The PDK used here is IHP SG13G2 with a modified .lib file: the timing, capacitance and power values were changed, while the .lef, .gds and wire RC files are unchanged. All results below are for the modified .lib, and differ from what the original PDK gives.

## config.mk

```make
export PLATFORM = ihp-sg13g2
export DESIGN_NAME = raster_triangle
export DESIGN_NICKNAME = d
export VERILOG_FILES = /design/src/rtl/raster_pkg.sv /design/src/rtl/edge_stepper.sv /design/src/rtl/raster_triangle.sv
export SDC_FILE = /design/constraint.sdc
export NUM_CORES = 2
export LEC_CHECK = 0
export BUFFER_PORTS_ARGS = -buffer_cell sg13g2_buf_2
export CORE_ASPECT_RATIO = 2
export CORE_MARGIN = 20
export CORE_UTILIZATION = 68
export CTS_CLUSTER_SIZE = 7
export DETAILED_ROUTE_END_ITERATION = 10
export HOLD_SLACK_MARGIN = 0.02
export LIB_FILES = /design/modified/sg13g2_stdcell_typ_1p20V_25C.lib
export PLACE_DENSITY_LB_ADDON = 0.25
export SKIP_CTS_REPAIR_TIMING = 1
export SLEW_MARGIN = 5
export SYNTH_ARGS = -nofsm -noshare
export SYNTH_HDL_FRONTEND = slang
export SYNTH_SLANG_ARGS = --single-unit
```

## constraint.sdc

```tcl
create_clock -name clock -period 22.7 [get_ports clock]
set_input_delay 1.135 -clock clock [delete_from_list [all_inputs] [get_ports clock]]
set_output_delay 1.135 -clock clock [all_outputs]
set_load 0.1 [all_outputs]
```

## src/rtl/raster_pkg.sv

```systemverilog
// -----------------------------------------------------------------------------
// raster_pkg
// Shared types and helpers for the triangle rasteriser.
//   state_t      : scan controller states
//   edge_width() : width of a signed edge accumulator for a given coordinate
//                  width. It is wide enough that the edge value never overflows
//                  anywhere inside the bounding box.
//   EDGE_W       : accumulator width for the default 8-bit coordinates
//   edge_t       : signed edge value at the default width
//   covered()    : inclusive inside test. Its inputs are the sign of the
//                  twice-area and the sign/zero flags of the three edge values.
// -----------------------------------------------------------------------------
package raster_pkg;

  typedef enum logic [1:0] {
    S_IDLE,
    S_SETUP,
    S_SCAN,
    S_DONE
  } state_t;

  function automatic int edge_width(input int coord_width);
    return 2 * coord_width + 2;
  endfunction

  localparam int WIDTH_DEFAULT = 8;
  localparam int EDGE_W        = 2 * WIDTH_DEFAULT + 2;

  typedef logic signed [EDGE_W-1:0] edge_t;

  // Counter-clockwise triangles (area > 0) need every edge >= 0.
  // Clockwise triangles (area < 0) need every edge <= 0.
  // Zero is inside for both windings, so pixels on a shared edge are drawn
  // by both neighbouring triangles.
  function automatic logic covered(input logic       area_neg,
                                   input logic [2:0] e_neg,
                                   input logic [2:0] e_zero);
    if (area_neg) begin
      return &(e_neg | e_zero);
    end
    return &(~e_neg);
  endfunction

endpackage

```

## src/rtl/edge_stepper.sv

```systemverilog
// -----------------------------------------------------------------------------
// edge_stepper
// Incremental evaluator for one triangle edge function. It keeps the edge value
// at the current candidate and the value at the start of the current row.
//   clock, resetn : clock, synchronous active-low reset
//   load          : load init_val into both the current and row-start values
//   hold          : freeze all state (output stalled); below load in priority
//   step_x        : move one pixel right   (e += inc_x)
//   step_row      : move to the next row   (e = row_start + inc_row, and
//                                           row_start is updated the same way)
//   init_val      : edge value at (xmin, ymin)
//   inc_x         : -(Qy-Py)
//   inc_row       : (Qx-Px)
//   e             : edge value at the current candidate
// -----------------------------------------------------------------------------
module edge_stepper
  import raster_pkg::*;
#(
  parameter int EW = EDGE_W
) (
  input  logic                 clock,
  input  logic                 resetn,
  input  logic                 load,
  input  logic                 hold,
  input  logic                 step_x,
  input  logic                 step_row,
  input  logic signed [EW-1:0] init_val,
  input  logic signed [EW-1:0] inc_x,
  input  logic signed [EW-1:0] inc_row,
  output logic signed [EW-1:0] e
);

  logic signed [EW-1:0] row_start;

  // NOTE: state registers use non-blocking assignments so that every flop in
  // the design samples pre-edge values, whatever order the blocks execute in.
  always_ff @(posedge clock) begin
    if (!resetn) begin
      e         <= '0;
      row_start <= '0;
    end else if (load) begin
      e         <= init_val;
      row_start <= init_val;
    end else if (!hold) begin
      if (step_row) begin
        e         <= row_start + inc_row;
        row_start <= row_start + inc_row;
      end else if (step_x) begin
        e         <= e + inc_x;
      end
    end
  end

endmodule

```

## src/rtl/raster_triangle.sv

```systemverilog
// -----------------------------------------------------------------------------
// raster_triangle
// Triangle rasteriser. It accepts one triangle per ready/valid handshake and
// clips its bounding box to the screen. It then scans the box row-major, one
// candidate per cycle, using three incremental edge functions. Covered pixels
// go out on a backpressured ready/valid stream. done pulses for one cycle when
// a triangle completes, including triangles that produce no pixels.
//
// Optional build macro: CULL_BACKFACE_EN. When it is defined, clockwise
// triangles (negative twice-area) are rejected during setup.
//
// Ports
//   clock, resetn          : clock, synchronous active-low reset
//   in_valid / in_ready    : triangle handshake (in_ready high only when idle)
//   ax, ay, bx, by, cx, cy : vertex coordinates, sampled on accept
//   colour                 : fill colour, sampled on accept
//   out_valid / out_ready  : pixel handshake
//   oX, oY, oColour        : pixel coordinate and colour
//   done                   : one-cycle end-of-triangle pulse
// -----------------------------------------------------------------------------
module raster_triangle
  import raster_pkg::*;
#(
  parameter int WIDTH        = 8,
  parameter int COLOUR_WIDTH = 3,
  parameter int SCREEN_W     = 160,
  parameter int SCREEN_H     = 120
) (
  input  logic                    clock,
  input  logic                    resetn,
  input  logic                    in_valid,
  output logic                    in_ready,
  input  logic [WIDTH-1:0]        ax,
  input  logic [WIDTH-1:0]        ay,
  input  logic [WIDTH-1:0]        bx,
  input  logic [WIDTH-1:0]        by,
  input  logic [WIDTH-1:0]        cx,
  input  logic [WIDTH-1:0]        cy,
  input  logic [COLOUR_WIDTH-1:0] colour,
  output logic                    out_valid,
  input  logic                    out_ready,
  output logic [WIDTH-1:0]        oX,
  output logic [WIDTH-1:0]        oY,
  output logic [COLOUR_WIDTH-1:0] oColour,
  output logic                    done
);

  localparam int EW = edge_width(WIDTH);
  localparam logic [WIDTH-1:0] X_LAST = WIDTH'(SCREEN_W - 1);
  localparam logic [WIDTH-1:0] Y_LAST = WIDTH'(SCREEN_H - 1);

  function automatic logic signed [EW-1:0] ext(input logic [WIDTH-1:0] v);
    return $signed({{(EW-WIDTH){1'b0}}, v});
  endfunction

  function automatic logic [WIDTH-1:0] min3(input logic [WIDTH-1:0] a,
                                            input logic [WIDTH-1:0] b,
                                            input logic [WIDTH-1:0] c);
    logic [WIDTH-1:0] m;
    m = (a < b) ? a : b;
    return (m < c) ? m : c;
  endfunction

  function automatic logic [WIDTH-1:0] max3(input logic [WIDTH-1:0] a,
                                            input logic [WIDTH-1:0] b,
                                            input logic [WIDTH-1:0] c);
    logic [WIDTH-1:0] m;
    m = (a > b) ? a : b;
    return (m > c) ? m : c;
  endfunction

  state_t                  state;
  logic [WIDTH-1:0]        ax_r, ay_r, bx_r, by_r, cx_r, cy_r;
  logic [COLOUR_WIDTH-1:0] colour_r;
  logic [WIDTH-1:0]        xmin_r, xmax_r, ymax_r;
  logic [WIDTH-1:0]        x_cnt, y_cnt;
  logic                    area_neg_r;

  // Setup datapath. It works from the registered vertices, so the values it
  // produces are valid in S_SETUP. inc_x/inc_row stay valid for the whole scan.
  logic [WIDTH-1:0]     bb_xmin, bb_ymin, bb_xmax, bb_ymax;
  logic                 off_screen, area_zero, reject;
  logic signed [EW-1:0] area;
  logic signed [EW-1:0] vx [3];
  logic signed [EW-1:0] vy [3];
  logic signed [EW-1:0] d_x [3];
  logic signed [EW-1:0] d_y [3];
  logic signed [EW-1:0] e_init [3];
  logic signed [EW-1:0] e_inc_x [3];
  logic signed [EW-1:0] e_inc_row [3];
  logic signed [EW-1:0] e_val [3];

  // NOTE: every signal driven in always_comb is given a value on every path
  // (defaults first or full if/else), so no latch can be inferred.
  always_comb begin
    bb_xmin = min3(ax_r, bx_r, cx_r);
    bb_ymin = min3(ay_r, by_r, cy_r);
    bb_xmax = max3(ax_r, bx_r, cx_r);
    bb_ymax = max3(ay_r, by_r, cy_r);
    if (bb_xmax > X_LAST) bb_xmax = X_LAST;
    if (bb_ymax > Y_LAST) bb_ymax = Y_LAST;
    off_screen = (bb_xmin > X_LAST) || (bb_ymin > Y_LAST);

    vx[0] = ext(ax_r);  vy[0] = ext(ay_r);
    vx[1] = ext(bx_r);  vy[1] = ext(by_r);
    vx[2] = ext(cx_r);  vy[2] = ext(cy_r);

    // Edges a->b, b->c, c->a: P = v[i], Q = v[i+1 mod 3].
    for (int i = 0; i < 3; i++) begin
      d_x[i]       = vx[(i+1)%3] - vx[i];
      d_y[i]       = vy[(i+1)%3] - vy[i];
      e_inc_x[i]   = -d_y[i];
      e_inc_row[i] = d_x[i];
      e_init[i]    = d_x[i] * (ext(bb_ymin) - vy[i])
                   - d_y[i] * (ext(bb_xmin) - vx[i]);
    end

    // Twice-area is the a->b edge function evaluated at c.
    area      = d_x[0] * (vy[2] - vy[0]) - d_y[0] * (vx[2] - vx[0]);
    area_zero = (area == '0);
`ifdef CULL_BACKFACE_EN
    reject = area_zero || area[EW-1] || off_screen;
`else
    reject = area_zero || off_screen;
`endif
  end

  // Scan control. The scan advances only when the output register is free,
  // or is being drained in this same cycle.
  logic       advance, last_x, last_y, hit;
  logic       load_edges, hold_edges, step_x, step_row;
  logic [2:0] e_neg, e_zero;

  always_comb begin
    advance    = (state == S_SCAN) && (!out_valid || out_ready);
    last_x     = (x_cnt == xmax_r);
    last_y     = (y_cnt == ymax_r);
    load_edges = (state == S_SETUP);
    hold_edges = (state == S_SCAN) && !advance;
    step_x     = advance && !last_x;
    step_row   = advance && last_x && !last_y;
    for (int i = 0; i < 3; i++) begin
      e_neg[i]  = e_val[i][EW-1];
      e_zero[i] = (e_val[i] == '0);
    end
    hit = covered(area_neg_r, e_neg, e_zero);
  end

  for (genvar g = 0; g < 3; g++) begin : g_edge
    edge_stepper #(
      .EW (EW)
    ) u_edge (
      .clock    (clock),
      .resetn   (resetn),
      .load     (load_edges),
      .hold     (hold_edges),
      .step_x   (step_x),
      .step_row (step_row),
      .init_val (e_init[g]),
      .inc_x    (e_inc_x[g]),
      .inc_row  (e_inc_row[g]),
      .e        (e_val[g])
    );
  end

  always_ff @(posedge clock) begin
    if (!resetn) begin
      state      <= S_IDLE;
      in_ready   <= 1'b0;
      out_valid  <= 1'b0;
      done       <= 1'b0;
      oX         <= '0;
      oY         <= '0;
      oColour    <= '0;
      ax_r       <= '0;
      ay_r       <= '0;
      bx_r       <= '0;
      by_r       <= '0;
      cx_r       <= '0;
      cy_r       <= '0;
      colour_r   <= '0;
      xmin_r     <= '0;
      xmax_r     <= '0;
      ymax_r     <= '0;
      x_cnt      <= '0;
      y_cnt      <= '0;
      area_neg_r <= 1'b0;
    end else begin
      done <= 1'b0;
      // A pixel accepted downstream empties the register unless the scan
      // reloads it below in the same cycle.
      if (out_valid && out_ready) out_valid <= 1'b0;

      unique case (state)
        S_IDLE: begin
          if (in_valid && in_ready) begin
            ax_r     <= ax;
            ay_r     <= ay;
            bx_r     <= bx;
            by_r     <= by;
            cx_r     <= cx;
            cy_r     <= cy;
            colour_r <= colour;
            in_ready <= 1'b0;
            state    <= S_SETUP;
          end else begin
            // Also delays in_ready by one cycle after reset and after done.
            in_ready <= 1'b1;
          end
        end

        S_SETUP: begin
          xmin_r     <= bb_xmin;
          xmax_r     <= bb_xmax;
          ymax_r     <= bb_ymax;
          x_cnt      <= bb_xmin;
          y_cnt      <= bb_ymin;
          area_neg_r <= area[EW-1];
          state      <= reject ? S_DONE : S_SCAN;
        end

        S_SCAN: begin
          if (advance) begin
            if (hit) begin
              oX        <= x_cnt;
              oY        <= y_cnt;
              oColour   <= colour_r;
              out_valid <= 1'b1;
            end
            if (last_x && last_y) begin
              state <= S_DONE;
            end else if (last_x) begin
              x_cnt <= xmin_r;
              y_cnt <= y_cnt + 1'b1;
            end else begin
              x_cnt <= x_cnt + 1'b1;
            end
          end
        end

        S_DONE: begin
          if (!out_valid || out_ready) begin
            done  <= 1'b1;
            state <= S_IDLE;
          end
        end

        default: state <= S_IDLE;
      endcase
    end
  end

endmodule
```

## ihp-sg13g2_excerpts/config.mk

```make
# Some lines of ihp-sg13g2/config.mk
# The design's config.mk overrides what is set with ?=.
export DONT_USE_CELLS += \
sg13g2_lgcp_1 \
sg13g2_sighold \
sg13g2_slgcp_1 \
sg13g2_dfrbp_2
export CORE_MARGIN ?= 17.5
export PLACE_DENSITY ?= 0.65
export MIN_ROUTING_LAYER    ?= Metal2
export MAX_ROUTING_LAYER    ?= Metal5
```

## ihp-sg13g2_excerpts/tech.lef

```lef
# Some lines of ihp-sg13g2/lef/sg13g2_tech.lef
LAYER Metal1
  TYPE ROUTING ;
  DIRECTION HORIZONTAL ;
  PITCH 0.42 ;
  WIDTH 0.16 ;
END Metal1
LAYER Metal2
  TYPE ROUTING ;
  DIRECTION VERTICAL ;
  PITCH 0.48 ;
  WIDTH 0.20 ;
END Metal2
LAYER Metal3
  TYPE ROUTING ;
  DIRECTION HORIZONTAL ;
  PITCH 0.42 ;
  WIDTH 0.20 ;
END Metal3
LAYER Metal4
  TYPE ROUTING ;
  DIRECTION VERTICAL ;
  PITCH 0.48 ;
  WIDTH 0.20 ;
END Metal4
LAYER Metal5
  TYPE ROUTING ;
  DIRECTION HORIZONTAL ;
  PITCH 0.42 ;
  WIDTH 0.20 ;
END Metal5
# Some lines of ihp-sg13g2/lef/sg13g2_stdcell.lef
SITE CoreSite
  CLASS CORE ;
  SIZE 0.48 BY 3.78 ;
END CoreSite
```

## ihp-sg13g2_excerpts/setRC.tcl

```tcl
# Some lines of ihp-sg13g2/setRC.tcl
# Resistance in kohm and capacitance in pF, per um of wire. Final timing uses extracted values instead.
set_layer_rc -layer Metal2 -resistance 2.53519E-03 -capacitance 1.69121E-04
set_layer_rc -layer Metal3 -resistance 1.54329E-03 -capacitance 1.82832E-04
set_layer_rc -layer Metal4 -resistance 6.31424E-04 -capacitance 1.66454E-04
set_layer_rc -layer Metal5 -resistance 6.84051E-04 -capacitance 8.57431E-05
set_wire_rc -signal -resistance 2.07259E-03 -capacitance 1.73072E-04
set_wire_rc -clock -resistance 2.48603E-03 -capacitance 1.44812E-04
```

## ihp-sg13g2_excerpts/modified/cells.lib

```liberty
/* modified .lib (not the original values) */
/* An excerpt, not the whole library; the values are the modified ones that the flow read. It holds,
   for a selection of cell families, the type with the most instances after synthesis. It also
   covers part of the worst setup path after synthesis. Some of that path's arcs have their delay
   table, with only the index points near the path's slews and loads. The other tables are samples,
   cut to their first index points. Everything else is left out. */
/* /design/modified/sg13g2_stdcell_typ_1p20V_25C.lib (modified) */
library (sg13g2_stdcell_typ_1p20V_25C) {
  delay_model : table_lookup;
  capacitive_load_unit (1,pf);
  leakage_power_unit : "1pW";
  time_unit : "1ns";
  voltage_unit : "1V";
  input_threshold_pct_fall : 50;
  input_threshold_pct_rise : 50;
  nom_voltage : 1.2;
  output_threshold_pct_fall : 50;
  output_threshold_pct_rise : 50;
  slew_lower_threshold_pct_fall : 20;
  slew_lower_threshold_pct_rise : 20;
  slew_upper_threshold_pct_fall : 80;
  slew_upper_threshold_pct_rise : 80;
  power_lut_template (POWER_7x7ds1) {
    variable_1 : input_transition_time;
    variable_2 : total_output_net_capacitance;
  }
  lu_table_template (TIMING_DELAY_7x7ds1) {
    variable_1 : input_net_transition;
    variable_2 : total_output_net_capacitance;
  }
  power_lut_template (passive_POWER_7x1ds1) {
    variable_1 : input_transition_time;
  }
  cell (sg13g2_a21oi_1) {
    area : 9.072;
    cell_leakage_power : 219.796;
    pin (Y) {
      direction : "output";
      function : "!((A1*A2)+B1)";
      max_capacitance : 0.3;
    }
    pin (A1) {
      direction : "input";
      capacitance : 0.00247141;
    }
    pin (A2) {
      direction : "input";
      capacitance : 0.00250058;
    }
    pin (B1) {
      direction : "input";
      capacitance : 0.0023602;
    }
  }
  cell (sg13g2_a21oi_2) {
    area : 14.5152;
    pin (Y) {
      direction : "output";
      function : "!((A1*A2)+B1)";
      max_capacitance : 0.6;
      timing () {
        related_pin : "A2";
        timing_sense : negative_unate;
        timing_type : combinational;
        cell_rise (TIMING_DELAY_7x7ds1) {
          index_1 ("0.0186, 0.0966");
          index_2 ("0.001, 0.0468, 0.078");
          values ( \
            "0.066804, 0.243297, 0.361629", \
            "0.102899, 0.286701, 0.4052" \
          );
        }
      }
    }
    pin (A1) {
      direction : "input";
      capacitance : 0.00476669;
    }
    pin (A2) {
      direction : "input";
      capacitance : 0.00498583;
    }
    pin (B1) {
      direction : "input";
      capacitance : 0.00462489;
    }
  }
  cell (sg13g2_and2_1) {
    area : 9.072;
    cell_leakage_power : 317.879;
    pin (X) {
      direction : "output";
      function : "(A*B)";
      max_capacitance : 0.3;
      timing () {
        related_pin : "A";
        timing_sense : positive_unate;
        timing_type : combinational;
        cell_rise (TIMING_DELAY_7x7ds1) {
          index_1 ("0.0186, 0.0966, 0.174");
          index_2 ("0.001, 0.0234, 0.039");
          values ( \
            "0.0656345, 0.133731, 0.176997", \
            "0.0975023, 0.166563, 0.209753", \
            "0.118415, 0.188293, 0.231708" \
          );
        }
      }
    }
    pin (A) {
      direction : "input";
      capacitance : 0.00244086;
    }
    pin (B) {
      direction : "input";
      capacitance : 0.00243468;
    }
  }
  cell (sg13g2_buf_1) {
    area : 7.2576;
    cell_leakage_power : 179.817;
    pin (X) {
      direction : "output";
      function : "A";
      max_capacitance : 0.3;
      internal_power () {
        related_pin : "A";
        rise_power (POWER_7x7ds1) {
          index_1 ("0.0186, 0.0966");
          index_2 ("0.001, 0.0234, 0.039");
          values ( \
            "0.00680016, 0.00728806, 0.00727553", \
            "0.00647723, 0.00687714, 0.00696853" \
          );
        }
      }
    }
    pin (A) {
      direction : "input";
      capacitance : 0.00205968;
    }
  }
  cell (sg13g2_buf_2) {
    area : 9.072;
    pin (X) {
      direction : "output";
      function : "A";
      max_capacitance : 0.6;
      timing () {
        related_pin : "A";
        timing_sense : positive_unate;
        timing_type : combinational;
        cell_rise (TIMING_DELAY_7x7ds1) {
          index_1 ("0.0186, 0.0966, 0.174");
          index_2 ("0.001, 0.0468, 0.078");
          values ( \
            "0.0555076, 0.12494, 0.168267", \
            "0.0925733, 0.163076, 0.206356", \
            "0.116556, 0.188525, 0.231871" \
          );
        }
      }
    }
    pin (A) {
      direction : "input";
      capacitance : 0.00238353;
    }
  }
  cell (sg13g2_dfrbpq_1) {
    area : 48.9888;
    cell_leakage_power : 969.98;
    pin (Q) {
      direction : "output";
      function : "IQ";
      max_capacitance : 0.3;
      timing () {
        related_pin : "CLK";
        timing_sense : non_unate;
        timing_type : rising_edge;
        cell_rise (TIMING_DELAY_7x7ds1) {
          index_1 ("0.0186, 0.0966, 0.174");
          index_2 ("0.001, 0.0234, 0.039");
          values ( \
            "0.19539, 0.276945, 0.33109", \
            "0.242354, 0.324627, 0.378918", \
            "0.27444, 0.356563, 0.410839" \
          );
        }
      }
    }
    pin (CLK) {
      direction : "input";
      capacitance : 0.00224344;
      internal_power () {
        rise_power (passive_POWER_7x1ds1) {
          index_1 ("0.0186, 0.0966, 0.174");
          values ( \
            "0.0131457, 0.012686, 0.0127174" \
          );
        }
      }
    }
    pin (D) {
      direction : "input";
      capacitance : 0.00114989;
    }
    pin (RESET_B) {
      direction : "input";
      capacitance : 0.00412019;
    }
    ff (IQ,IQN) {
      clear : "RESET_B'";
      clocked_on : "CLK";
      next_state : "D";
    }
  }
  cell (sg13g2_inv_1) {
    area : 5.4432;
    cell_leakage_power : 129.157;
    pin (Y) {
      direction : "output";
      function : "!(A)";
      max_capacitance : 0.3;
      timing () {
        related_pin : "A";
        timing_sense : negative_unate;
        timing_type : combinational;
        cell_rise (TIMING_DELAY_7x7ds1) {
          index_1 ("0.0186, 0.0966, 0.174");
          index_2 ("0.001, 0.0234");
          values ( \
            "0.0281736, 0.116309", \
            "0.0545718, 0.174509", \
            "0.0677592, 0.220611" \
          );
        }
      }
    }
    pin (A) {
      direction : "input";
      capacitance : 0.00237998;
    }
  }
  cell (sg13g2_mux2_1) {
    area : 18.144;
    cell_leakage_power : 561.653;
    pin (X) {
      direction : "output";
      function : "(!S*A0)+(S*A1)";
      max_capacitance : 0.3;
      timing () {
        related_pin : "A0";
        timing_sense : positive_unate;
        timing_type : combinational;
        cell_rise (TIMING_DELAY_7x7ds1) {
          index_1 ("0.0186, 0.0966");
          index_2 ("0.001, 0.0234");
          values ( \
            "0.0707639, 0.134018", \
            "0.102573, 0.166126" \
          );
        }
      }
    }
    pin (A0) {
      direction : "input";
      capacitance : 0.00228005;
    }
    pin (A1) {
      direction : "input";
      capacitance : 0.00236538;
    }
    pin (S) {
      direction : "input";
      capacitance : 0.00414125;
    }
  }
  cell (sg13g2_nand2_1) {
    area : 7.2576;
    cell_leakage_power : 86.1203;
    pin (Y) {
      direction : "output";
      function : "!(A*B)";
      max_capacitance : 0.3;
    }
    pin (A) {
      direction : "input";
      capacitance : 0.00291479;
    }
    pin (B) {
      direction : "input";
      capacitance : 0.0030079;
    }
  }
  cell (sg13g2_nand2b_2) {
    area : 14.5152;
    pin (Y) {
      direction : "output";
      function : "!(!A_N*B)";
      max_capacitance : 0.6;
      timing () {
        related_pin : "A_N";
        timing_sense : positive_unate;
        timing_type : combinational;
        cell_fall (TIMING_DELAY_7x7ds1) {
          index_1 ("0.0186, 0.0966");
          index_2 ("0.001, 0.0468");
          values ( \
            "0.102741, 0.229644", \
            "0.149312, 0.27649" \
          );
        }
      }
    }
    pin (A_N) {
      direction : "input";
      capacitance : 0.00222168;
    }
    pin (B) {
      direction : "input";
      capacitance : 0.00567182;
    }
  }
  cell (sg13g2_nor2_1) {
    area : 7.2576;
    cell_leakage_power : 170.822;
    pin (Y) {
      direction : "output";
      function : "!(A+B)";
      max_capacitance : 0.3;
      timing () {
        related_pin : "A";
        timing_sense : negative_unate;
        timing_type : combinational;
        cell_rise (TIMING_DELAY_7x7ds1) {
          index_1 ("0.0186, 0.0966, 0.174");
          index_2 ("0.001, 0.0234, 0.039");
          values ( \
            "0.0432063, 0.178105, 0.270577", \
            "0.0675789, 0.210161, 0.302945", \
            "0.080822, 0.238132, 0.332099" \
          );
        }
      }
    }
    pin (A) {
      direction : "input";
      capacitance : 0.0022197;
    }
    pin (B) {
      direction : "input";
      capacitance : 0.00213091;
    }
  }
  cell (sg13g2_o21ai_1) {
    area : 9.072;
    cell_leakage_power : 140.57;
    pin (Y) {
      direction : "output";
      function : "!((A1+A2)*B1)";
      max_capacitance : 0.3;
      timing () {
        related_pin : "A2";
        timing_sense : negative_unate;
        timing_type : combinational;
        cell_rise (TIMING_DELAY_7x7ds1) {
          index_1 ("0.0186, 0.0966, 0.174");
          index_2 ("0.001, 0.0234");
          values ( \
            "0.0777835, 0.287764", \
            "0.116904, 0.335149", \
            "0.144361, 0.381437" \
          );
        }
      }
    }
    pin (A1) {
      direction : "input";
      capacitance : 0.00350641;
    }
    pin (A2) {
      direction : "input";
      capacitance : 0.00347422;
    }
    pin (B1) {
      direction : "input";
      capacitance : 0.00333802;
    }
  }
  cell (sg13g2_or2_1) {
    area : 9.072;
    cell_leakage_power : 163.151;
    pin (X) {
      direction : "output";
      function : "(A+B)";
      max_capacitance : 0.3;
      timing () {
        related_pin : "A";
        timing_sense : positive_unate;
        timing_type : combinational;
        cell_rise (TIMING_DELAY_7x7ds1) {
          index_1 ("0.0186, 0.0966, 0.174");
          index_2 ("0.001, 0.0234");
          values ( \
            "0.0789134, 0.171277", \
            "0.130943, 0.224039", \
            "0.164496, 0.25881" \
          );
        }
      }
    }
    pin (A) {
      direction : "input";
      capacitance : 0.0025675;
    }
    pin (B) {
      direction : "input";
      capacitance : 0.002389;
    }
  }
  cell (sg13g2_tiehi) {
    area : 7.2576;
    cell_leakage_power : 109.164;
    pin (L_HI) {
      direction : "output";
      function : "1";
    }
  }
  cell (sg13g2_xnor2_1) {
    area : 14.5152;
    cell_leakage_power : 420.697;
    pin (Y) {
      direction : "output";
      function : "!(A^B)";
      max_capacitance : 0.3;
      timing () {
        related_pin : "A";
        timing_sense : non_unate;
        timing_type : combinational;
        cell_rise (TIMING_DELAY_7x7ds1) {
          index_1 ("0.0186, 0.0966");
          index_2 ("0.001, 0.0234");
          values ( \
            "0.0826821, 0.283351", \
            "0.124545, 0.332246" \
          );
        }
      }
      internal_power () {
        related_pin : "B";
        rise_power (POWER_7x7ds1) {
          index_1 ("0.0186, 0.0966, 0.174");
          index_2 ("0.001, 0.0234, 0.039");
          values ( \
            "0.00668191, 0.00665414, 0.00650255", \
            "0.00639867, 0.0065311, 0.00649892", \
            "0.00640336, 0.00654281, 0.00649662" \
          );
        }
      }
    }
    pin (A) {
      direction : "input";
      capacitance : 0.00618397;
    }
    pin (B) {
      direction : "input";
      capacitance : 0.00559714;
    }
  }
}
```

Results with the modified .lib:
# Yosys cells after proc, flatten, opt, wreduce, memory -nomap -nowiden
# Cells that the tools add are included.
dict set report totals {
  ramBits 0
  romBits 0
  latchBits 0
  ff_bits 224
  input_bits 55
  n_memories 0
  elab_cells 176
}
dict set report op_classes {
  multipliers 8
  n_div 0
  n_mux 54
  magnitude_cmp 12
  n_eq_ne 12
  reduce_logical 33
  shift 0
  addsub 29
  bitwise_logic 2
}
# cell n
set op_table {}
lappend op_table {{two-way mux 18 bit} 21}
lappend op_table {{multiplier 9 x 9 -> 18 bit} 8}
lappend op_table {{two-way mux 8 bit} 16}
lappend op_table {{subtractor 8 x 8 -> 9 bit} 14}
lappend op_table {{logical NOT 18 bit} 4}
lappend op_table {{subtractor 18 bit} 4}
lappend op_table {{adder 18 bit} 3}
lappend op_table {{adder 18 x 9 -> 18 bit} 3}
lappend op_table {{negator 9 -> 18 bit} 3}
lappend op_table {{> comparator 8 bit} 4}
lappend op_table {{< comparator 8 bit} 4}
lappend op_table {{case mux 8 bit (2 select lines)} 2}
lappend op_table {{adder 8 x 1 -> 8 bit (second input constant)} 2}
lappend op_table {{equality test 8 bit} 2}
lappend op_table {{> comparator 8 x 7 -> 1 bit (second input constant)} 2}
lappend op_table {{> comparator 8 bit (second input constant)} 2}
lappend op_table {{AND reduction 3 bit} 4}
lappend op_table {{two-way mux 1 bit} 10}
lappend op_table {{!= test 2 bit (second input constant)} 5}
lappend op_table {{logical AND 1 bit} 8}
lappend op_table {{two-way mux 2 bit} 4}
lappend op_table {{case mux 2 bit (4 select lines)} 1}
lappend op_table {{AND reduction 2 bit} 4}
lappend op_table {{AND reduction 4 bit} 2}
lappend op_table {{other kinds (10)} 18}

# Logic depth before layout (Yosys ltp)
dict set report depth {
  word_depth 9
  ltp_mapped 59
  depth_no_buf 35
}

# Cells and area by module
# A second synthesis with hierarchy kept.
dict set report unflattened {
  hier_cells 11258
  hier_area_um2 119503.0
}
# mod area_per_inst_um2 cells_per_inst seq_area_each_um2 n_inst
set modules_own_cells {}
lappend modules_own_cells {raster_triangle 97251.7 9431 5633.7 1}
lappend modules_own_cells {edge_stepper 7417.1 609 1763.6 3}

# Worst setup path after synthesis
# No wires, ideal clock.
dict set report synth_timing {
  path_kind {flip-flop to flip-flop}
  startpoint {register by_r[7]}
  endpoint {register g_edge[0].u_edge.row_start[17]}
  setup_time_ps 159
  t_arrival_ps 7570
  stages_incl_launch_ff 48
  path_buffers 12
  setup_slack_ps 14971
  period_less_slack_ps 7729
  t_required_ps 22541
  path_cell_list {dfrbpq_1 buf_8 xnor2_1 nand4_1 buf_4 nand2b_2 a21o_1 buf_4 a221oi_1 buf_2 a221oi_1 buf_2 or4_1 buf_1 and2_1 buf_2 a221oi_1 o21ai_1 (+12 left out) xor2_1 xnor2_1 xnor2_1 xor2_1 xnor2_1 xnor2_1 a21oi_1 o21ai_1 a21oi_2 o21ai_1 buf_2 a221oi_1 o21ai_1 a21o_1 o21ai_1 xnor2_1 nand2_2 a21oi_2}
}
dict set report synth_via {
  elab_chain_cells 8
  elab_cells_between_ends 10
  cone_classes {add/sub: 3; mul: 2; order compare: 2; mux: 3}
}
# item line_no
set synth_rtl {}
lappend synth_rtl {{start, declared} raster_triangle.sv:73} ;# logic [WIDTH-1:0] ax_r, ay_r, bx_r, by_r, cx_r, cy_r;
lappend synth_rtl {{start signal, assigned} raster_triangle.sv:200} ;# by_r <= by;
lappend synth_rtl {{< comparator 8 bit} raster_triangle.sv:60} ;# m = (a < b) ? a : b;
lappend synth_rtl {{two-way mux 8 bit} raster_triangle.sv:60}
lappend synth_rtl {{< comparator 8 bit} raster_triangle.sv:61} ;# return (m < c) ? m : c;
lappend synth_rtl {{two-way mux 8 bit} raster_triangle.sv:61}
lappend synth_rtl {{subtractor 8 x 8 -> 9 bit} raster_triangle.sv:114} ;# e_init[i] = d_x[i] * (ext(bb_ymin) - vy[i])
lappend synth_rtl {{multiplier 9 x 9 -> 18 bit} raster_triangle.sv:114}
lappend synth_rtl {{subtractor 18 bit (*)} raster_triangle.sv:115} ;# - d_y[i] * (ext(bb_xmin) - vx[i]);
lappend synth_rtl {{two-way mux 18 bit (*)} edge_stepper.sv:41} ;# end else if (load) begin
lappend synth_rtl {{end signal, assigned} edge_stepper.sv:43} ;# row_start <= init_val;
lappend synth_rtl {{end signal, assigned} edge_stepper.sv:47} ;# row_start <= row_start + inc_row;
lappend synth_rtl {{end, declared} edge_stepper.sv:33} ;# logic signed [EW-1:0] row_start;
# Every way passes the cells marked *; elsewhere a longest branch is shown, timed or not.
# A chain may end at the register's enable or synchronous reset.

# Worst setup path in the final report
dict set report layout_timing {
  startpoint {register ay_r[0]}
  endpoint {register g_edge[0].u_edge.row_start[17]}
}
dict set report layout_via {
  elab_chain_cells 8
  elab_cells_between_ends 10
  cone_classes {add/sub: 3; mul: 2; order compare: 2; mux: 3}
}
# item line_no
set layout_rtl {}
lappend layout_rtl {{start, declared} raster_triangle.sv:73}
lappend layout_rtl {{start signal, assigned} raster_triangle.sv:198} ;# ay_r <= ay;
lappend layout_rtl {{< comparator 8 bit} raster_triangle.sv:60}
lappend layout_rtl {{two-way mux 8 bit} raster_triangle.sv:60}
lappend layout_rtl {{< comparator 8 bit} raster_triangle.sv:61}
lappend layout_rtl {{two-way mux 8 bit} raster_triangle.sv:61}
lappend layout_rtl {{subtractor 8 x 8 -> 9 bit} raster_triangle.sv:114}
lappend layout_rtl {{multiplier 9 x 9 -> 18 bit} raster_triangle.sv:114}
lappend layout_rtl {{subtractor 18 bit (*)} raster_triangle.sv:115}
lappend layout_rtl {{two-way mux 18 bit (*)} edge_stepper.sv:41}
# Marks and branches as above.

# Cells and area after synthesis, for the excerpt's cell types
# lib_cell n total_area_um2
set synth_cells_by_type {}
lappend synth_cells_by_type {buf_1 1501 10893.7}
lappend synth_cells_by_type {xnor2_1 1414 20524.5}
lappend synth_cells_by_type {nand2_1 1268 9202.6}
lappend synth_cells_by_type {nor2_1 1166 8462.4}
lappend synth_cells_by_type {o21ai_1 1127 10224.1}
lappend synth_cells_by_type {a21oi_1 1073 9734.3}
lappend synth_cells_by_type {dfrbpq_1 223 10924.5}
lappend synth_cells_by_type {inv_1 217 1181.2}
lappend synth_cells_by_type {and2_1 202 1832.5}
lappend synth_cells_by_type {buf_2 146 1324.5}
lappend synth_cells_by_type {mux2_1 125 2268.0}
lappend synth_cells_by_type {or2_1 117 1061.4}
lappend synth_cells_by_type {a21oi_2 7 101.6}
lappend synth_cells_by_type {nand2b_2 1 14.5}
lappend synth_cells_by_type {tiehi 1 7.3}
lappend synth_cells_by_type {{other types (22)} 2598 30217.7}
lappend synth_cells_by_type {{all cells} 11186 117974.8}

# Cell delays on the worst setup path before layout
# No wires, ideal clock.
dict set report synth_launch {
  path_kind {flip-flop to flip-flop}
  launch_clk_at_ns 0.0000
}
# lib_cell pins edge_in_out input_slew_ns load_cap_pF arc_delay_ns
set synth_path_arcs {}
lappend synth_path_arcs {dfrbpq_1 CLK->Q rise->rise 0.0000 0.0079 0.2094}
lappend synth_path_arcs {buf_8 A->X rise->rise 0.0547 0.0142 0.0778}
lappend synth_path_arcs {xnor2_1 A->Y rise->rise 0.0222 0.0158 0.2173}
lappend synth_path_arcs {nand4_1 C->Y rise->fall 0.2410 0.0032 0.1879}
lappend synth_path_arcs {buf_4 A->X fall->fall 0.1283 0.0121 0.1167}
lappend synth_path_arcs {nand2b_2 A_N->Y fall->fall 0.0283 0.0086 0.1295}
lappend synth_path_arcs {a21o_1 B1->X fall->fall 0.0614 0.0032 0.1498}
lappend synth_path_arcs {buf_4 A->X fall->fall 0.0376 0.0161 0.0812}
lappend synth_path_arcs {a221oi_1 A1->Y fall->rise 0.0277 0.0024 0.1609}
lappend synth_path_arcs {buf_2 A->X rise->rise 0.1326 0.0169 0.1284}
lappend synth_path_arcs {a221oi_1 A2->Y rise->fall 0.0493 0.0023 0.0974}
lappend synth_path_arcs {buf_2 A->X fall->fall 0.0974 0.0157 0.1166}
lappend synth_path_arcs {{(+24 left out)} -- -- -- -- --}
lappend synth_path_arcs {a21oi_1 A2->Y rise->fall 0.2026 0.0056 0.1592}
lappend synth_path_arcs {o21ai_1 A1->Y fall->rise 0.0973 0.0051 0.1658}
lappend synth_path_arcs {a21oi_2 A2->Y rise->fall 0.1218 0.0099 0.1261}
lappend synth_path_arcs {o21ai_1 A2->Y fall->rise 0.1235 0.0024 0.1407}
lappend synth_path_arcs {buf_2 A->X rise->rise 0.1022 0.0088 0.1063}
lappend synth_path_arcs {a221oi_1 B1->Y rise->fall 0.0332 0.0068 0.1006}
lappend synth_path_arcs {o21ai_1 A1->Y fall->rise 0.1161 0.0122 0.2417}
lappend synth_path_arcs {a21o_1 A2->X rise->rise 0.2128 0.0034 0.2086}
lappend synth_path_arcs {o21ai_1 B1->Y rise->fall 0.0443 0.0062 0.0806}
lappend synth_path_arcs {xnor2_1 A->Y fall->rise 0.0926 0.0060 0.1688}
lappend synth_path_arcs {nand2_2 B->Y rise->fall 0.1502 0.0097 0.1104}
lappend synth_path_arcs {a21oi_2 A2->Y fall->rise 0.0674 0.0011 0.0899}
dict set report synth_path_end {
  t_arrival_ns 7.5701
  t_required_ns 22.5412
  setup_slack_ns 14.9712
}

Results with the modified .lib:
==> metrics.md <==
| Metric | Value |
|---|---|
| Run status | `complete, no violations` |
| Number of top-level pins | `77` |
| Global routing usage summed across all routing layers | `21.4%` |
| Non-filler cells in the finished layout | `10600` |
| Rel. slew slack | `45.3%` |
| RD Place Congestion | `0.799` |
| Count of TritonRoute iterations in the first routing pass | `8` |
| Worst Path Arrival | `12420 ps` |
| Kind of cell with the highest combined delay on the critical path | `compound AO/OA/AOI/OAI gates` |
| Critical path buffer and inverter count | `0` |
| Rows | `155` |
| Wirelength, routed | `360000 um` |
| Final hold violations | `0` |
| CTS H-tree lvls | `3` |
| Net count, final | `10600` |
| Number of max-fanout violations in the final report | `0` |
| Remaining design rule violation count | `0` |
| Top post-synthesis cells by area | `sg13g2_xnor2_1, sg13g2_dfrbpq_1, sg13g2_buf_1` |
| Wire length of the first global-routing pass | `515000 um` |
| Placed Cells | `10500` |
| DPL Wire Length | `309000 um` |
| TAP cells | `0` |
| Clock slew seen by the registers of the worst setup and hold paths | `30 ps` |
| Final cell utilization of the core | `66.3%` |
| Maxcap violations | `0` |
| Post-synthesis instance area | `0.118 mm2` |
| Worst Path Required | `22810 ps` |
| Antenna violations before repair | `0` |
| Initial Util | `68.4%` |
| Gate count of the mapped netlist | `11200` |
| Via count of the first global-routing pass | `67200` |
| Core area | `0.172 mm2` |
| Fin crit period | `12310 ps` |
| TritonCTS sink count | `223` |
| Port Buffers | `76` |
| Type of destination of the critical path | `flop` |
| Diode count | `0` |
| Post-synth cell types | `37` |
| Number of vias after detailed routing | `79800` |
| Sum of negative setup slack | `0 ps` |
| Clock buffer count from CTS | `41` |
| Syn Area/Cell | `10.5 um2` |
| Register-to-register setup slack | `10390 ps` |
| Crit Path Category | `flop to flop` |
| X dimension of the die | `335 um` |
| Clock buffer depth | `3` |
| Portion of the clock cycle consumed by the worst path in the final layout | `54.2%` |
| Cell chosen for the clock root | `sg13g2_buf_16` |
| Antenna violation net count after detailed routing | `0` |
| Avg WL per Cell | `34.1 um` |
| Latest clock arrival within the worst-skew pair | `270 ps` |
| Max Freq | `0.0812 GHz` |
| Synth-to-Final Area Change | `-3.12%` |
| Slew at the pin closest to its max-slew limit | `1370 ps` |
| Flop and latch count out of synthesis | `223` |
| Max stage delay cell, worst path | `sg13g2_xnor2_1` |
| Crit path top cell by count | `sg13g2_a221oi_1` |
| Fraction of final layout cells with drive strength greater than 1 | `1.23%` |
| Class of the tightest hold or removal check | `flop to flop` |
| Total of warnings raised by yosys | `1` |
| Maximum number of pins on one net before global-route repair | `9` |
| Setup slack at placement | `11170 ps` |
| Slowest Stage Delay on Critical Path | `830 ps` |
| Die Ht | `629 um` |
| Detailed-route vias per instance | `7.56` |
| GRT Residual Overflow | `0` |
| Fill cell instance count of the final layout | `9773` |
| Number of setup violations in the final report | `0` |
| Worst setup slack after layout | `10390 ps` |
| Startpoint type of the worst setup path | `flop` |
| Unrepaired setup endpoints after global routing | `false` |
| Area share of the leading cell type in the synthesized netlist | `17.4%` |
| Post-Route Skew | `13.6 ps` |
| Library cell occupying the most area in the post-synthesis netlist | `sg13g2_xnor2_1` |
| Seq/Total Area, Yosys | `9.26%` |
| Initial detailed-routing violation count | `9833` |
| Number of max-slew violations in the final report | `0` |
| Die area | `0.210 mm2` |
| Maximum net fanout on the critical path | `8` |
| CTS tree | `done` |
-- per-layer routing --
metal | share of wire (%) | vias up | global-route usage, % | wire [um]
Metal1 | - | 35700 | - | -
Metal2 | 42 | 35800 | 53.8 | 151000
Metal3 | 29 | 7834 | 21.5 | 105000
Metal4 | 28 | 512 | 15.1 | 102000
Metal5 | 0.58 | - | 0 | 2100
-- cells by family after synthesis --
| group | share of synthesized area (%) |
|---|---|
| xor+xnor | 22.6 |
| simple gates | 29.6 |
| mux | 1.95 |
| compound gates | 24.5 |
| other cells | 0.00615 |
| flops | 9.26 |
| buf+inv | 12.2 |
-- tightest hold or removal path, cell delays in order (launching register included) --
cell and delay, ps:
sg13g2_dfrbpq_1 220, sg13g2_a21oi_1 80, sg13g2_nor2_1 30
-- registers in the layout, indices dropped and copies added (netlist names) --
register	flops
g_edge.u_edge.e	54
g_edge.u_edge.row_start	54
ax_r	8
ay_r	8
bx_r	8
by_r	8
cx_r	8
cy_r	8
oX	8
oY	8
x_cnt	8
xmax_r	8
xmin_r	8
y_cnt	8
ymax_r	7
colour_r	3
oColour	3
state	2
area_neg_r	1
done	1
in_ready	1
out_valid	1
-- cell usage after synthesis --
library cell and n:
sg13g2_nand4_1 125, sg13g2_buf_4 40, sg13g2_buf_1 1501, sg13g2_or4_1 31
sg13g2_buf_8 14, sg13g2_o21ai_1 1127, sg13g2_a21oi_1 1073, sg13g2_buf_2 146
sg13g2_a221oi_1 215, sg13g2_nor3_1 274, sg13g2_mux2_1 125, sg13g2_nand2_1 1268
sg13g2_buf_16 1, sg13g2_or3_1 54, sg13g2_nand3b_1 30, sg13g2_nand3_1 329
sg13g2_nor4_1 98, sg13g2_inv_2 2, sg13g2_inv_1 217, sg13g2_xnor2_1 1414
sg13g2_and4_1 38, sg13g2_nand2b_2 1, sg13g2_nor2_1 1166, sg13g2_mux4_1 1
sg13g2_tiehi 1, sg13g2_and2_1 202, sg13g2_nand2_2 1, sg13g2_a21o_1 258
sg13g2_nor2b_1 123, sg13g2_a22oi_1 222, sg13g2_dfrbpq_1 223, sg13g2_or2_1 117
sg13g2_nor4_2 2, sg13g2_xor2_1 421, sg13g2_and3_1 72, sg13g2_a21oi_2 7
sg13g2_nand2b_1 247
-- placed cells by master (no fill, tap or decap), types with 31 or more instances in the layout --
cell type / netlist / final
sg13g2_nand2_1: 1268 / 1268
sg13g2_buf_2: 146 / 76
sg13g2_nor2_1: 1166 / 1166
sg13g2_and2_1: 202 / 202
sg13g2_or3_1: 54 / 54
sg13g2_or4_1: 31 / 31
sg13g2_a21oi_1: 1073 / 1073
sg13g2_buf_16: 1 / 41
sg13g2_nor3_1: 274 / 274
sg13g2_nand2b_1: 247 / 247
sg13g2_tiehi: 1 / 223
sg13g2_a22oi_1: 222 / 222
sg13g2_o21ai_1: 1127 / 1127
sg13g2_mux2_1: 125 / 125
sg13g2_a21o_1: 258 / 258
sg13g2_and4_1: 38 / 38
sg13g2_a221oi_1: 215 / 215
sg13g2_or2_1: 117 / 117
sg13g2_buf_1: 1501 / 734
sg13g2_dfrbpq_1: 223 / 223
sg13g2_nor2b_1: 123 / 123
sg13g2_and3_1: 72 / 72
sg13g2_xor2_1: 421 / 421
sg13g2_nor4_1: 98 / 98
sg13g2_nand4_1: 125 / 125
sg13g2_nand3_1: 329 / 329
sg13g2_xnor2_1: 1414 / 1414
sg13g2_inv_1: 217 / 218
-- through the flow --
stage	hold WS [ps]	cell area [um2]
2_1_floorplan	331	120000
5_1_grt	392	114000
6_report	374	114000
3_3_place_gp	352	112000
4_1_cts	368	114000
3_5_place_dp	361	112000
-- layout make-up --
class,count,area [um2],share of cell area (%)
sequential,223,10900,9.56
clock buffer,41,1860,1.63
inverter,219,1200,1.05
clock inverter,1,5.44,0.00476
multi-input combinational,9041,92700,81.1
tie,223,1620,1.42
timing repair buffer,810,6020,5.26
-- worst paths after layout --
check | from | endpoint | cells after the start
worst max-delay path | ay_r[0]$_SDFFE_PN0P_ | g_edge[0].u_edge.row_start[17]$_SDFFE_PN0P_ | 34
worst min-delay path | xmin_r[7]$_SDFFE_PN0P_ | xmin_r[7]$_SDFFE_PN0P_ | 2
worst max register to register | ay_r[0]$_SDFFE_PN0P_ | g_edge[0].u_edge.row_start[17]$_SDFFE_PN0P_ | 34
worst min register to register | xmin_r[7]$_SDFFE_PN0P_ | xmin_r[7]$_SDFFE_PN0P_ | 2
Power is left out: the tool's default activity adds up to more than one toggle a clock period on the data nets, which glitch-free logic cannot reach.
